==> src/rtl/delay_ram_scheduler.sv <==
`default_nettype none
// ============================================================================
// Module      : delay_ram_scheduler
// Description : Chorus delay-line RAM sequencer (clkDSP domain). Each dry
//               sample strobe runs a fixed write / read / capture schedule
//               on one single-port RAM and emits the LFO-tapped wet sample
//               with a one-cycle strobe.
// Options     : DELAY_PRIME_MUTE_EN - mute the wet output until the whole
//               buffer has been written once after reset.
// Revision    : 1.0 - initial release
// ============================================================================
module delay_ram_scheduler #(
  parameter int PKT_WIDTH = 16,
  parameter int BUF_DEPTH = 4410,
  parameter int AVG_DELAY = 882,
  localparam int ADDR_W   = $clog2(BUF_DEPTH)
) (
  input  logic                 clk_i,
  input  logic                 reset_i,
  input  logic [PKT_WIDTH-1:0] pkt_i,
  input  logic                 pktChanged_i,
  input  logic [PKT_WIDTH-1:0] extraDelay_i,
  output logic [ADDR_W-1:0]    ramAddr_o,
  output logic [PKT_WIDTH-1:0] ramWrData_o,
  output logic                 ramWrEn_o,
  input  logic [PKT_WIDTH-1:0] ramRdData_i,
  output logic [PKT_WIDTH-1:0] pktDelayed_o,
  output logic                 pktDelayedChanged_o,
  output logic                 busy_o,
  output logic                 overrun_o
);

  localparam logic [1:0] S_IDLE    = 2'd0;
  localparam logic [1:0] S_WRITE   = 2'd1;
  localparam logic [1:0] S_READ    = 2'd2;
  localparam logic [1:0] S_CAPTURE = 2'd3;

  // Largest LFO offset that keeps the total delay inside the buffer.
  localparam logic [PKT_WIDTH-1:0] EXTRA_MAX = PKT_WIDTH'(BUF_DEPTH - 1 - AVG_DELAY);
  localparam logic [ADDR_W-1:0]    LAST_SLOT = ADDR_W'(BUF_DEPTH - 1);
  localparam logic [ADDR_W-1:0]    AVG_D     = ADDR_W'(AVG_DELAY);
  localparam logic signed [ADDR_W:0] DEPTH_S = (ADDR_W+1)'(BUF_DEPTH);

  logic [1:0]             state;
  logic [ADDR_W-1:0]      wr_ptr;
  logic [PKT_WIDTH-1:0]   extra_q;
  logic [PKT_WIDTH-1:0]   extra_sel;
  logic [ADDR_W-1:0]      delay;
  logic signed [ADDR_W:0] diff;
  logic signed [ADDR_W:0] diff_wrapped;
  logic [ADDR_W-1:0]      rd_addr;
  logic                   mute;

  // Tap address: clamp the offset, then wr_ptr - D modulo the buffer depth.
  always_comb begin
    extra_sel    = (extra_q < EXTRA_MAX) ? extra_q : EXTRA_MAX;
    delay        = AVG_D + ADDR_W'(extra_sel);
    diff         = $signed({1'b0, wr_ptr}) - $signed({1'b0, delay});
    diff_wrapped = diff;
    if (diff < 0) begin
      diff_wrapped = diff + DEPTH_S;
    end
    rd_addr = diff_wrapped[ADDR_W-1:0];
  end

`ifdef DELAY_PRIME_MUTE_EN
  localparam int PRIME_W = $clog2(BUF_DEPTH + 1);
  localparam logic [PRIME_W-1:0] PRIME_FULL = PRIME_W'(BUF_DEPTH);

  logic [PRIME_W-1:0] prime_cnt;

  // Count completed schedules; the count is taken after the mute decision
  // so the first BUF_DEPTH outputs are all muted.
  always_ff @(posedge clk_i) begin
    if (reset_i) begin
      prime_cnt <= '0;
    end else if (state == S_CAPTURE && prime_cnt != PRIME_FULL) begin
      prime_cnt <= prime_cnt + 1'b1;
    end
  end

  assign mute = (prime_cnt != PRIME_FULL);
`else
  assign mute = 1'b0;
`endif

  // Schedule FSM; all RAM and mixer outputs are registered here.
  always_ff @(posedge clk_i) begin
    if (reset_i) begin
      state               <= S_IDLE;
      wr_ptr              <= '0;
      extra_q             <= '0;
      ramAddr_o           <= '0;
      ramWrData_o         <= '0;
      ramWrEn_o           <= 1'b0;
      pktDelayed_o        <= '0;
      pktDelayedChanged_o <= 1'b0;
      busy_o              <= 1'b0;
      overrun_o           <= 1'b0;
    end else begin
      pktDelayedChanged_o <= 1'b0;
      if (pktChanged_i && state != S_IDLE) begin
        overrun_o <= 1'b1;
      end
      case (state)
        S_IDLE: begin
          if (pktChanged_i) begin
            ramWrEn_o   <= 1'b1;
            ramAddr_o   <= wr_ptr;
            ramWrData_o <= pkt_i;
            extra_q     <= extraDelay_i;
            busy_o      <= 1'b1;
            state       <= S_WRITE;
          end
        end
        S_WRITE: begin
          ramWrEn_o <= 1'b0;
          ramAddr_o <= rd_addr;
          state     <= S_READ;
        end
        S_READ: begin
          wr_ptr <= (wr_ptr == LAST_SLOT) ? '0 : wr_ptr + 1'b1;
          state  <= S_CAPTURE;
        end
        S_CAPTURE: begin
          pktDelayed_o        <= mute ? '0 : ramRdData_i;
          pktDelayedChanged_o <= 1'b1;
          busy_o              <= 1'b0;
          state               <= S_IDLE;
        end
        default: begin
          state <= S_IDLE;
        end
      endcase
    end
  end

endmodule
`default_nettype wire

==> config.mk <==
export PLATFORM = ihp-sg13g2
export DESIGN_NAME = delay_ram_scheduler
export DESIGN_NICKNAME = d
export VERILOG_FILES = /design/src/rtl/delay_ram_scheduler.sv
export SDC_FILE = /design/constraint.sdc
export NUM_CORES = 1
export LEC_CHECK = 0
export BUFFER_PORTS_ARGS = -buffer_cell sg13g2_buf_2
export CORE_ASPECT_RATIO = 1.2
export CORE_UTILIZATION = 62
export CTS_CLUSTER_DIAMETER = 40
export CTS_CLUSTER_SIZE = 5
export DETAILED_ROUTE_END_ITERATION = 8
export PLACE_DENSITY = 0.92
export SLEW_MARGIN = 20
export SYNTH_ARGS = -nofsm -noshare
export SYNTH_HDL_FRONTEND = slang
export SYNTH_SLANG_ARGS = --single-unit
==> constraint.sdc <==
create_clock -name clk_i -period 3.5 [get_ports clk_i]
set_input_delay 0.7 -clock clk_i [delete_from_list [all_inputs] [get_ports clk_i]]
set_output_delay 0.7 -clock clk_i [all_outputs]
set_load 0.01 [all_outputs]
==> Word-level counts from Yosys, hierarchy flattened <==
Index checks and enable logic that the tools add are counted.
{ "op_classes": {"n_addsub": 4, "n_mul": 0, "div_mod_pow": 0, "order_cmp": 2, "eq_ne": 5, "shift": 0, "mux": 11, "bitwise_logic": 0, "reduce_logical": 8} }
{ "ops": {"columns": ["op", "n"], "rows": [
  ["13-bit two-way mux", 4],
  ["13-bit one-hot mux with 2 select lines", 1],
  ["16-bit by 12-bit < comparator with 1-bit output (second input constant)", 1],
  ["14-bit by 1-bit < comparator with 1-bit output (second input constant)", 1],
  ["13-bit by 13-bit subtractor with 14-bit output", 1],
  ["10-bit by 13-bit adder with 13-bit output (first input constant)", 1],
  ["13-bit by 1-bit adder with 13-bit output (second input constant)", 1],
  ["13-bit adder (second input constant)", 1],
  ["13-bit == test (second input constant)", 1],
  ["2-bit one-hot mux with 4 select lines", 1],
  ["2-bit AND reduction", 3],
  ["2-bit nonzero test", 3],
  ["2-bit == test (second input constant)", 2],
  ["1-bit one-hot mux with 2 select lines", 2],
  ["2-bit by 1-bit == test with 1-bit output (second input constant)", 1],
  ["2-bit zero test", 1],
  ["1-bit two-way mux", 2],
  ["2-bit two-way mux", 1],
  ["2-bit != test (second input constant)", 1],
  ["1-bit logical AND", 1]
]} }
{ "word_totals": {"register_bits": 80, "latch_bits": 0, "ramBits": 0, "mem_bits_ro": 0, "elab_cells": 40, "memories": 0} }

==> Logic depth before layout (Yosys ltp) <==
Gate-level depths: netlist (run 1).
{ "depth": {"word_depth": 7, "depth_mapped": 19} }

==> Least setup slack after synthesis (run 1) <==
No wires, ideal clock.
{ "synth_path": {"path_kind": "reg2reg", "from": "reg extra_q[15]", "to": "reg ramAddr_o[10]", "arrival_ns": 2.297, "required_time_ns": 3.374, "setup_slack_ns": 1.078, "stages_incl_launch_ff": 16, "period_less_slack_ns": 2.422, "path_cell_list": "dfrbpq_1 -> or4_1 -> buf_2 -> buf_2 -> nor3_1 -> xnor2_1 -> nor3_1 -> nand3_1 -> nand2_1 -> xnor2_1 -> nand4_1 -> a221oi_1 -> and4_1 -> nor3_2 -> mux2_1 -> o21ai_1"} }
{ "synth_via": {"elab_chain_len": 7} }
{ "synth_rtl": {"columns": ["item", "line_no", "rtl"], "rows": [
  ["from (decl)", "46", "logic [PKT_WIDTH-1:0] extra_q;"],
  ["from (signal assigned)", "111", "extra_q <= extraDelay_i;"],
  ["16-bit by 12-bit < comparator with 1-bit output *", "56", "extra_sel = (extra_q < EXTRA_MAX) ? extra_q : EXTRA_MAX;"],
  ["13-bit two-way mux *", "56", null],
  ["10-bit by 13-bit adder with 13-bit output *", "57", "delay = AVG_D + ADDR_W'(extra_sel);"],
  ["13-bit by 13-bit subtractor with 14-bit output *", "58", "diff = $signed({1'b0, wr_ptr}) - $signed({1'b0, delay});"],
  ["13-bit adder / 14-bit by 1-bit < comparator with 1-bit output (equally long branches)", "61, 60", null],
  ["13-bit two-way mux *", "60", "if (diff < 0) begin"],
  ["13-bit one-hot mux with 2 select lines *", "105", "case (state)"],
  ["to (signal assigned)", "109", "ramAddr_o <= wr_ptr;"],
  ["to (signal assigned)", "118", "ramAddr_o <= rd_addr;"],
  ["to (decl)", "23", "output logic [ADDR_W-1:0] ramAddr_o,"]
]} }
Every way passes the cells marked *; elsewhere a longest branch is shown, timed or not.
A chain may end at the register's enable or synchronous reset.

==> Final worst setup path (run 1) <==
{ "layout_path": {"from": "reg extra_q[5]", "to": "reg ramAddr_o[10]"} }
{ "layout_via": {"elab_chain_len": 7} }
{ "layout_rtl": {"columns": ["item", "line_no"], "rows": [
  ["16-bit by 12-bit < comparator with 1-bit output", "56"],
  ["13-bit two-way mux *", "56"],
  ["10-bit by 13-bit adder with 13-bit output *", "57"],
  ["13-bit by 13-bit subtractor with 14-bit output *", "58"],
  ["13-bit adder / 14-bit by 1-bit < comparator with 1-bit output (equally long branches)", "61, 60"],
  ["13-bit two-way mux *", "60"],
  ["13-bit one-hot mux with 2 select lines *", "105"]
]} }
Marks and branches as above.

==> impl_metrics.py, run 1 <==
metrics = {
    "run_status": {
        "outcome": "finished with violations",
        "violations": "max-fanout violations",
    },
    "placed_design": {
        "gp_congestion": 0.558,
        "dp_hpwl_um": 16900,
        "port_buffers": 99,
        "dp.cells": 831,
        "dp_slack_ns": 0.498,
    },
    "critical_path": {
        "critical_path_class": "reg2reg",
        "crit_required_ns": 3.70,
        "startpoint_type": "flop",
        "arrival_ns": 3.30,
        "worst_setup_path_end_kind": "flop",
        "crit_fanout": 8,
        "regToRegStartpoint": "extra_q[5]",
        "ff2ff_setup_slack_ns": 0.40,
        "r2r_end": "ramAddr_o[10]",
        "rr_worst_depth": 16,
    },
    "yosys": {
        "synth_warnings": 1,
        "yosysTopAreaCell": "dfrbpq_1",
        "syn_area_um2": 9490,
        "avgSynthCellArea_um2": 14.2,
        "postSynthCellCount": 666,
        "synthFlopType": "dfrbpq_1",
        "synth_area_leaders": "dfrbpq_1, nand2_1, xnor2_1",
        "synth_cell_types": 33,
        "yosysMostFrequentCell": "nand2_1",
        "synth_top_area_share_pct": 41.3,
        "synth_commonest_cells": "nand2_1, dfrbpq_1, a21oi_1",
        "seq_area_frac_synth_pct": 41.3,
        "ys_ff_latch": 80,
    },
    "sta": {
        "fmax_ghz": 0.322,
        "fin_ws_ns": 0.399,
        "slew_headroom_pct": 79.8,
        "grt_setup_unrepaired": "false",
        "hold_viol_final": 0,
        "fin_skew_ns": 0.00579,
        "finalCritPeriodShare_pct": 88.6,
        "worst_pin_slew_ns": 0.506,
        "fin_crit_ns": 3.10,
        "whs_ns": 0.295,
        "maxSlewViolCount": 0,
        "setup_viol": 0,
        "fin_tns_setup_ns": 0,
        "drv_fanout": 1,
    },
    "min_path": {
        "hp-class": "reg2reg",
        "whs_path_depth": 2,
        "holdPathEnd": "overrun_o",
        "hp-start": "overrun_o",
    },
    "clock_network": {
        "cts_buffer_depth": 2,
        "numCtsBuffers": 17,
        "cts.clk_slew.worst_paths_ns": 0.03,
        "cts_setup_buffers": 0,
        "cts_tree": "built",
        "htreeDepth": 4,
        "clock-sinks": 80,
        "cts-resized-gates": 0,
        "clockRootBuffer": "buf_4",
        "hold_buffers": 0,
        "clk_latency_ns": 0.33,
    },
    "floorplanning": {
        "io_pins": 100,
        "die_h_um": 170,
        "placementRows": 35,
        "start_util_pct": 63.8,
        "die_width_um": 148,
        "coreArea_um2": 14900,
        "dieArea_um2": 25200,
        "nWellTaps": 0,
    },
    "drt": {
        "viasPerCell": 6.33,
        "wl_um": 21800,
        "wl_per_cell_um": 25.7,
        "drt_iter0_drc": 414,
        "via_count": 5366,
        "postRouteAntennaNets": 0,
        "drc_errors": 0,
        "dr.pass1.iters": 5,
    },
    "run": {
        "cap_violations": 0,
    },
    "finish": {
        "antennaDiodeCount": 0,
        "seqCellArea_um2": 3920,
        "areaGrowthSynthToFinish_pct": 17.3,
        "stdcell_count": 848,
        "drive_above_1_share_pct": 14.6,
        "multi_input_area_um2": 4800,
        "nFillCells": 657,
        "fin_nets": 901,
    },
    "grt": {
        "grt_overflow": 0,
        "gr-usage-all-layers_pct": 11.7,
        "antenna_found_initial": 0,
        "grt_max_degree": 17,
        "grt_pass1_vias": 5064,
        "grt_pass1_wl_um": 33700,
    },
    "pwr": {
        "vdd_drop_max_uv": 2440,
        "powerDensity_nw_per_um2": 208,
        "power.leakage_nw": 300,
    },
}
==> layout by cell type (no fill, tap or decap), types with 10 or more instances in the layout <==
cell type	synthesis	routed
nand2_1	107	107
buf_2	5	99
dfrbpq_1	80	80
tiehi	1	80
a21oi_1	60	60
nor2_1	56	56
buf_1	42	44
inv_1	41	41
xnor2_1	41	41
o21ai_1	40	40
a22oi_1	33	33
nand3_1	21	21
nand2b_1	17	17
a221oi_1	17	17
buf_8	5	16
nor3_1	15	15
a21o_1	14	14
or2_1	10	10
==> how the worst max path moves through the flow <==
stage,start,to,cells past startpoint
after detailed placement,extra_q[5],ramAddr_o[10],16
after global routing,extra_q[5],ramAddr_o[10],16
after floorplan,extra_q[15],ramAddr_o[10],15
after CTS,extra_q[5],ramAddr_o[10],16
after global placement,extra_q[5],ramAddr_o[10],16
final,extra_q[5],ramAddr_o[10],16
==> per-stage QoR <==
step                power, W  utilization (%)  instance area (um2)
finish               0.00231             74.9                11100
global route         0.00239             74.9                11100
global placement     0.00171             72.2                10700
detailed placement   0.00173             72.2                10700
floorplan            0.00163                -                10100
CTS                  0.00231             74.9                11100
==> flip-flops by register name, summed over array words and instances (netlist names) <==
register	cells
ramWrEn_o	1
wr_ptr	13
overrun_o	1
pktDelayed_o	16
extra_q	16
ramAddr_o	13
ramWrData_o	16
state	2
busy_o	1
pktDelayedChanged_o	1
==> layer usage <==
metal	vias to the layer above	global-route usage (%)	wire, um
Metal4	0	0.900	2070
Metal2	2432	32.9	11500
Metal1	2601	-	-
Metal3	333	15.3	8190
Metal5	-	0	0
==> worst max-delay path: stages (launching register included) <==
cell	delay, ns
dfrbpq_1	0.26
nor4_2	0.19
a22oi_1	0.18
a21oi_2	0.16
buf_1	0.20
buf_1	0.19
nand3_1	0.11
nand2b_1	0.15
nand3_1	0.22
nand2_1	0.09
xnor2_1	0.17
nand4_1	0.23
a221oi_1	0.35
a21oi_1	0.16
nor3_2	0.09
mux2_1	0.18
o21ai_1	0.04
==> area by class of cell <==
cell class	instances	area share, %
flip-flops and latches	80	35.2
clock buffers	17	3.52
tie cells	80	5.22
inverters	41	2.01
multi-input cells	487	43.1
repair buffers	143	10.9
==> report_power, final <==
part           internal [W]  switching (W)  total (W)
combinational      0.000160       0.000259   0.000418
clock              0.000344       0.000234   0.000578
sequential          0.00129      0.0000223    0.00132
==> kinds of logic after synthesis <==
| logic type | synth area share, % |
|---|---|
| simple gates | 23.3 |
| mux | 1.34 |
| buf+inv | 8.05 |
| xor+xnor | 7.50 |
| flops | 41.3 |
| compound gates | 18.4 |
| other cells | 0.0765 |
No activity file was read; power rests on OpenSTA's default activity.
==> run 2: changes to the inputs <==
Settings changed: CAP_MARGIN set to 20, CORE_MARGIN set to 22, GPL_ROUTABILITY_DRIVEN set to 1.
==> run 2 against run 1 <==
Against the previous run: the run still ends with max-fanout violations unresolved; fmax fell by 1.8%; clock-buffer cell count did not move; final cell count fell by 0.12%; clock power barely moved; hold slack improved by 0.0080 ns; register-to-register slack got worse by 0.06 ns; global-route usage fell by 1.1 points; routed wire length fell by 1.3%; first-iteration DRC count fell by 4.6%; largest cell class unchanged; largest power group unchanged.
==> impl_metrics.py, run 2 (synthesis gave the netlist of run 1 again) <==
metrics = {
    "floorplanning": {
        "dieArea_um2": 28200,
        "die_width_um": 157,
        "start_util_pct": 63.6,
        "io_pins": 100,
        "placementRows": 35,
        "die_h_um": 179,
        "nWellTaps": 0,
        "coreArea_um2": 14900,
    },
    "clock_network": {
        "cts_buffer_depth": 2,
        "hold_buffers": 0,
        "clk_latency_ns": 0.33,
        "numCtsBuffers": 17,
        "cts_setup_buffers": 0,
        "htreeDepth": 4,
        "cts.clk_slew.worst_paths_ns": 0.03,
        "clockRootBuffer": "buf_4",
        "cts_tree": "built",
        "clock-sinks": 80,
        "cts-resized-gates": 0,
    },
    "sta": {
        "fin_tns_setup_ns": 0,
        "hold_viol_final": 0,
        "maxSlewViolCount": 0,
        "slew_headroom_pct": 79.4,
        "fin_skew_ns": 0.00739,
        "fmax_ghz": 0.317,
        "drv_fanout": 1,
        "setup_viol": 0,
        "worst_pin_slew_ns": 0.518,
        "grt_setup_unrepaired": "false",
        "finalCritPeriodShare_pct": 90.2,
        "fin_crit_ns": 3.16,
    },
    "critical_path": {
        "critical_path_class": "reg2reg",
        "worst_setup_path_end_kind": "flop",
        "arrival_ns": 3.35,
        "startpoint_type": "flop",
        "crit_required_ns": 3.69,
        "crit_fanout": 7,
    },
    "pwr": {
        "p_switching_w": 0.000504,
        "p_seq_share_pct": 57.1,
        "clkPwrFrac_pct": 25.0,
        "powerDensity_nw_per_um2": 207,
        "total_power_w": 0.00230,
        "pwr-share-comb_pct": 17.9,
        "vdd_drop_max_uv": 3100,
        "cell_internal_pwr_w": 0.00180,
        "power.leakage_nw": 303,
        "swShare_pct": 21.9,
    },
    "grt": {
        "grt_pass1_vias": 5188,
        "grt_max_degree": 17,
        "gr-usage-all-layers_pct": 10.6,
        "grt_overflow": 0,
        "grt_pass1_wl_um": 34000,
        "antenna_found_initial": 0,
    },
    "run_status": {
        "outcome": "finished with violations",
        "violations": "max-fanout violations",
    },
    "finish": {
        "final_cell_mix": "nand2_1, buf_2, dfrbpq_1, tiehi, a21oi_1",
        "areaGrowthSynthToFinish_pct": 17.3,
        "drive_above_1_share_pct": 14.8,
        "antennaDiodeCount": 0,
        "fin_nets": 900,
        "reg_top3": "extra_q (16), pktDelayed_o (16), ramWrData_o (16)",
        "final_common_cell": "nand2_1",
    },
    "drt": {
        "via_count": 5327,
        "wl_um": 21500,
        "dr.pass1.iters": 5,
        "viasPerCell": 6.29,
        "wl_per_cell_um": 25.4,
        "drt_iter0_drc": 395,
        "postRouteAntennaNets": 0,
        "drc_errors": 0,
    },
    "placed_design": {
        "port_buffers": 99,
        "gp_congestion": 0.594,
        "dp_hpwl_um": 17100,
    },
    "min_path": {
        "hp-class": "reg2reg",
    },
    "run": {
        "cap_violations": 0,
    },
}
[run 2: changes by cell type in the layout (fill, tap and decap cells not counted)]
cell / change
buf_2: +1
buf_1: -2
[run 2: area by class of cell]
cell class,count,area (um2)
sequential,80,3920
multi-input combinational,487,4800
tie,80,581
fill,659,3800
inverter,41,223
timing repair buffer,142,1210
clock buffer,17,392
[run 2: worst paths after layout]
check / slack, ns / from / endpoint / cells after the start
worst max-delay path: 0.34 / extra_q[5] / ramAddr_o[11] / 16
worst min-delay path: 0.30 / ramWrData_o[11] / ramWrData_o[11] / 2
worst max register to register: 0.34 / extra_q[5] / ramAddr_o[11] / 16
worst min register to register: 0.30 / ramWrData_o[11] / ramWrData_o[11] / 2
[run 2: power by group through the flow]
stage / Sequential, W / Clock, W / Combinational, W
after floorplan: 0.00132 / 0 / 0.000302
after global placement: 0.00132 / 0 / 0.000385
after detailed placement: 0.00133 / 0 / 0.000397
after CTS: 0.00131 / 0.000585 / 0.000402
after global routing: 0.00132 / 0.000617 / 0.000451
final: 0.00132 / 0.000575 / 0.000412
[run 2: metal layers]
layer | global-route usage (%) | wire length, um | vias up
Metal1 | - | - | 2602
Metal2 | 28.8 | 11400 | 2429
Metal3 | 14.6 | 8390 | 290
Metal4 | 1.03 | 1660 | 6
Metal5 | 0 | 26 | -
[run 2: metrics by stage]
step	cell area [um2]	setup slack [ns]	hold slack, ns	util [%]	std cells
global route	11100	0.104	0.321	74.5	847
CTS	11100	0.423	0.305	74.5	847
detailed placement	10700	0.496	0.285	71.9	830
finish	11100	0.341	0.303	74.5	847
global placement	10700	0.642	0.273	71.9	830
floorplan	10100	1.08	0.276	-	745
[run 2: worst max-delay path, stage by stage (launching register included)]
cell	delay (ns)
dfrbpq_1	0.24
nor4_2	0.21
a22oi_1	0.21
a21oi_2	0.20
buf_1	0.19
buf_2	0.16
a21oi_2	0.11
or2_1	0.19
a22oi_1	0.24
o21ai_1	0.14
o21ai_1	0.15
nand4_1	0.19
a221oi_1	0.34
nand2b_1	0.13
xnor2_1	0.12
and2_1	0.10
nor4_2	0.12
==> run 3: changes to the inputs <==
Settings changed: ABC_AREA set to 1, CELL_PAD_IN_SITES_DETAIL_PLACEMENT set to 1, CELL_PAD_IN_SITES_GLOBAL_PLACEMENT set to 2, CORE_UTILIZATION 62 to 37, PLACE_DENSITY 0.92 to not set, PLACE_DENSITY_LB_ADDON set to 0.1.
==> run 3 against run 2 <==
Against the previous run: the run still ends with max-fanout violations unresolved; fmax increased by 20%; critical path depth grew 10; sequential cell count unchanged; global-route usage is 3.6 points lower; largest cell class is now sequential cells.
==> impl_metrics.py, run 3 <==
metrics = {
    "yosys": {
        "synth_area_leaders": "dfrbpq_1, nand2_1, a21oi_1",
        "synth_comb_area_leader": "simple AND/OR/NAND/NOR gates",
        "yosysTopAreaCell": "dfrbpq_1",
        "yosysMostFrequentCell": "nand2_1",
        "synth_cell_types": 28,
        "synth_commonest_cells": "nand2_1, inv_1, dfrbpq_1",
        "ys_ff_latch": 80,
        "syn_area_um2": 7990,
        "seq_area_frac_synth_pct": 49.1,
        "synth_warnings": 1,
        "synth_top_area_share_pct": 49.1,
        "synth-simple-area-share_pct": 23.7,
        "synth-xor-area-share_pct": 2.91,
        "postSynthCellCount": 584,
        "synthMuxAreaShare_pct": 0,
        "synth_compound_area_share_pct": 15.1,
        "synthFlopType": "dfrbpq_1",
        "avgSynthCellArea_um2": 13.7,
    },
    "sta": {
        "finalCritPeriodShare_pct": 75.0,
        "maxSlewViolCount": 0,
        "fin_ws_ns": 0.876,
        "fin_crit_ns": 2.62,
        "grt_setup_unrepaired": "false",
        "worst_pin_slew_ns": 0.397,
        "fin_skew_ns": 0.00685,
        "setup_viol": 0,
        "fmax_ghz": 0.381,
        "slew_headroom_pct": 84.2,
        "drv_fanout": 1,
        "fin_tns_setup_ns": 0,
        "hold_viol_final": 0,
    },
    "critical_path": {
        "crit_fanout": 8,
        "worst_setup_path_end_kind": "flop",
        "cp_num_buf_inv": 3,
        "crit_path_frequent_cell": "nand3_1",
        "critical_path_class": "reg2reg",
        "worst_path_largest_cell_delay_ns": 0.18,
        "arrival_ns": 2.79,
        "crit_required_ns": 3.67,
        "startpoint_type": "flop",
        "slowest_stage": "dfrbpq_1",
        "path_delay_family": "simple AND/OR/NAND/NOR gates",
    },
    "finish": {
        "seqCellArea_um2": 3920,
        "stdcell_count": 783,
        "areaGrowthSynthToFinish_pct": 27.8,
        "reg_top3": "extra_q (16), pktDelayed_o (16), ramWrData_o (16)",
        "antennaDiodeCount": 0,
        "multi_input_area_um2": 3340,
        "drive_above_1_share_pct": 16.9,
        "final_common_cell": "nand2_1",
        "nFillCells": 1585,
        "fin_nets": 836,
        "final_cell_mix": "nand2_1, buf_2, inv_1",
    },
    "floorplanning": {
        "dieArea_um2": 36500,
        "die_h_um": 205,
        "placementRows": 42,
        "coreArea_um2": 21300,
        "start_util_pct": 37.6,
        "nWellTaps": 0,
        "io_pins": 100,
        "die_width_um": 178,
    },
    "clock_network": {
        "htreeDepth": 4,
        "cts_buffer_depth": 2,
        "cts-resized-gates": 0,
        "hold_buffers": 0,
        "numCtsBuffers": 17,
        "clock-sinks": 80,
        "cts_tree": "built",
        "clk_latency_ns": 0.30,
        "cts_setup_buffers": 0,
        "clockRootBuffer": "buf_8",
        "cts.clk_slew.worst_paths_ns": 0.03,
    },
    "placed_design": {
        "dp.cells": 766,
        "port_buffers": 99,
        "dp_slack_ns": 0.868,
        "dp_hpwl_um": 15200,
        "gp_congestion": 0.569,
    },
    "pwr": {
        "p_switching_w": 0.000723,
        "cell_internal_pwr_w": 0.00227,
        "vdd_drop_max_uv": 5680,
        "power.leakage_nw": 660,
        "clkPwrFrac_pct": 32.8,
        "powerDensity_nw_per_um2": 293,
        "swShare_pct": 24.2,
        "pwr-share-comb_pct": 21.3,
        "p_seq_share_pct": 45.9,
    },
    "min_path": {
        "hp-class": "reg2reg",
    },
    "grt": {
        "grt_pass1_wl_um": 28600,
        "gr-usage-all-layers_pct": 7.01,
        "grt_overflow": 0,
        "grt_pass1_vias": 4378,
        "antenna_found_initial": 0,
        "grt_max_degree": 17,
    },
    "drt": {
        "wl_per_cell_um": 23.2,
        "dr.pass1.iters": 4,
        "wl_metal3_um": 7090,
        "wl_metal2_um": 10800,
        "drt_iter0_drc": 173,
        "wl_metal4_um": 269,
        "postRouteAntennaNets": 0,
        "viasPerCell": 5.15,
        "wl_um": 18200,
        "drc_errors": 0,
        "via_count": 4034,
    },
    "run": {
        "cap_violations": 0,
    },
    "run_status": {
        "outcome": "finished with violations",
        "violations": "max-fanout violations",
    },
}
## run 3: cell count changes after synthesis, moves of 17 or more
cell / change
inv_1: +54
xnor2_1: -33
a22oi_1: -32
buf_1: -22
o21ai_1: +20
a221oi_1: -17
## run 3: worst reg2reg max path, stage by stage, from the launching register on
cell      delay (ns)
dfrbpq_1        0.18
nor2_2          0.06
nand3_1         0.12
inv_2           0.06
o21ai_1         0.14
nand2_2         0.08
buf_1           0.16
nand2_2         0.08
xnor2_1         0.14
o21ai_1         0.18
nand2_2         0.09
nand3_1         0.06
nand3_1         0.11
nand2_2         0.05
nand3_1         0.07
nand2_1         0.06
nand3_1         0.11
nand2_2         0.05
nand3_1         0.09
nand2_1         0.07
nand2_2         0.07
buf_1           0.16
nand2_1         0.09
nand2_1         0.06
nand3_1         0.04
nand2_1         0.06
a21oi_1         0.06
## run 3: metal layers
| metal | GRT usage (%) | share of wire, % |
|---|---|---|
| Metal2 | 19.0 | 59 |
| Metal3 | 10.1 | 39 |
| Metal4 | 0 | 1.5 |
| Metal5 | 0 | 0 |
## run 3: final cells by class
type	instances	area share (%)
clock buffer	17	7.34
inverter	96	5.14
multi-input combinational	384	32.7
sequential	80	38.4
tie	80	5.69
timing repair buffer	126	10.7
## run 3: path summary, 6_finish.rpt
path | startpoint | endpoint | slack [ns] | cells after the start
setup reg to reg | extra_q[15] | ramAddr_o[4] | 0.88 | 26
hold / removal | overrun_o | overrun_o | 0.29 | 2
setup / recovery | extra_q[15] | ramAddr_o[4] | 0.88 | 26
hold reg to reg | overrun_o | overrun_o | 0.29 | 2
## run 3: cell families after synthesis
group | after synthesis
and+or+nand+nor | 236
DFF | 80
buffers and inverters | 119
AOI/OAI and AO/OA | 132
other | 1
xor gates and xnor gates | 16
## run 3: through the flow
| stage | util, % | cell area, um2 | power, W | hold slack [ns] |
|---|---|---|---|---|
| after CTS | 48.0 | 10200 | 0.00303 | 0.295 |
| after floorplan | - | 8560 | 0.00183 | 0.264 |
| after global placement | 44.5 | 9460 | 0.00201 | 0.282 |
| after detailed placement | 44.5 | 9460 | 0.00203 | 0.286 |
| final | 48.0 | 10200 | 0.00299 | 0.289 |
| after global routing | 48.0 | 10200 | 0.00315 | 0.305 |
## run 3: power groups by stage
stage / sequential (W) / clock [W] / combinational [W]
2_1_floorplan: 0.00139 / 0 / 0.000444
3_3_place_gp: 0.00138 / 0 / 0.000622
3_5_place_dp: 0.00139 / 0 / 0.000642
4_1_cts: 0.00138 / 0.00100 / 0.000646
5_1_grt: 0.00138 / 0.00104 / 0.000728
6_report: 0.00137 / 0.000981 / 0.000638
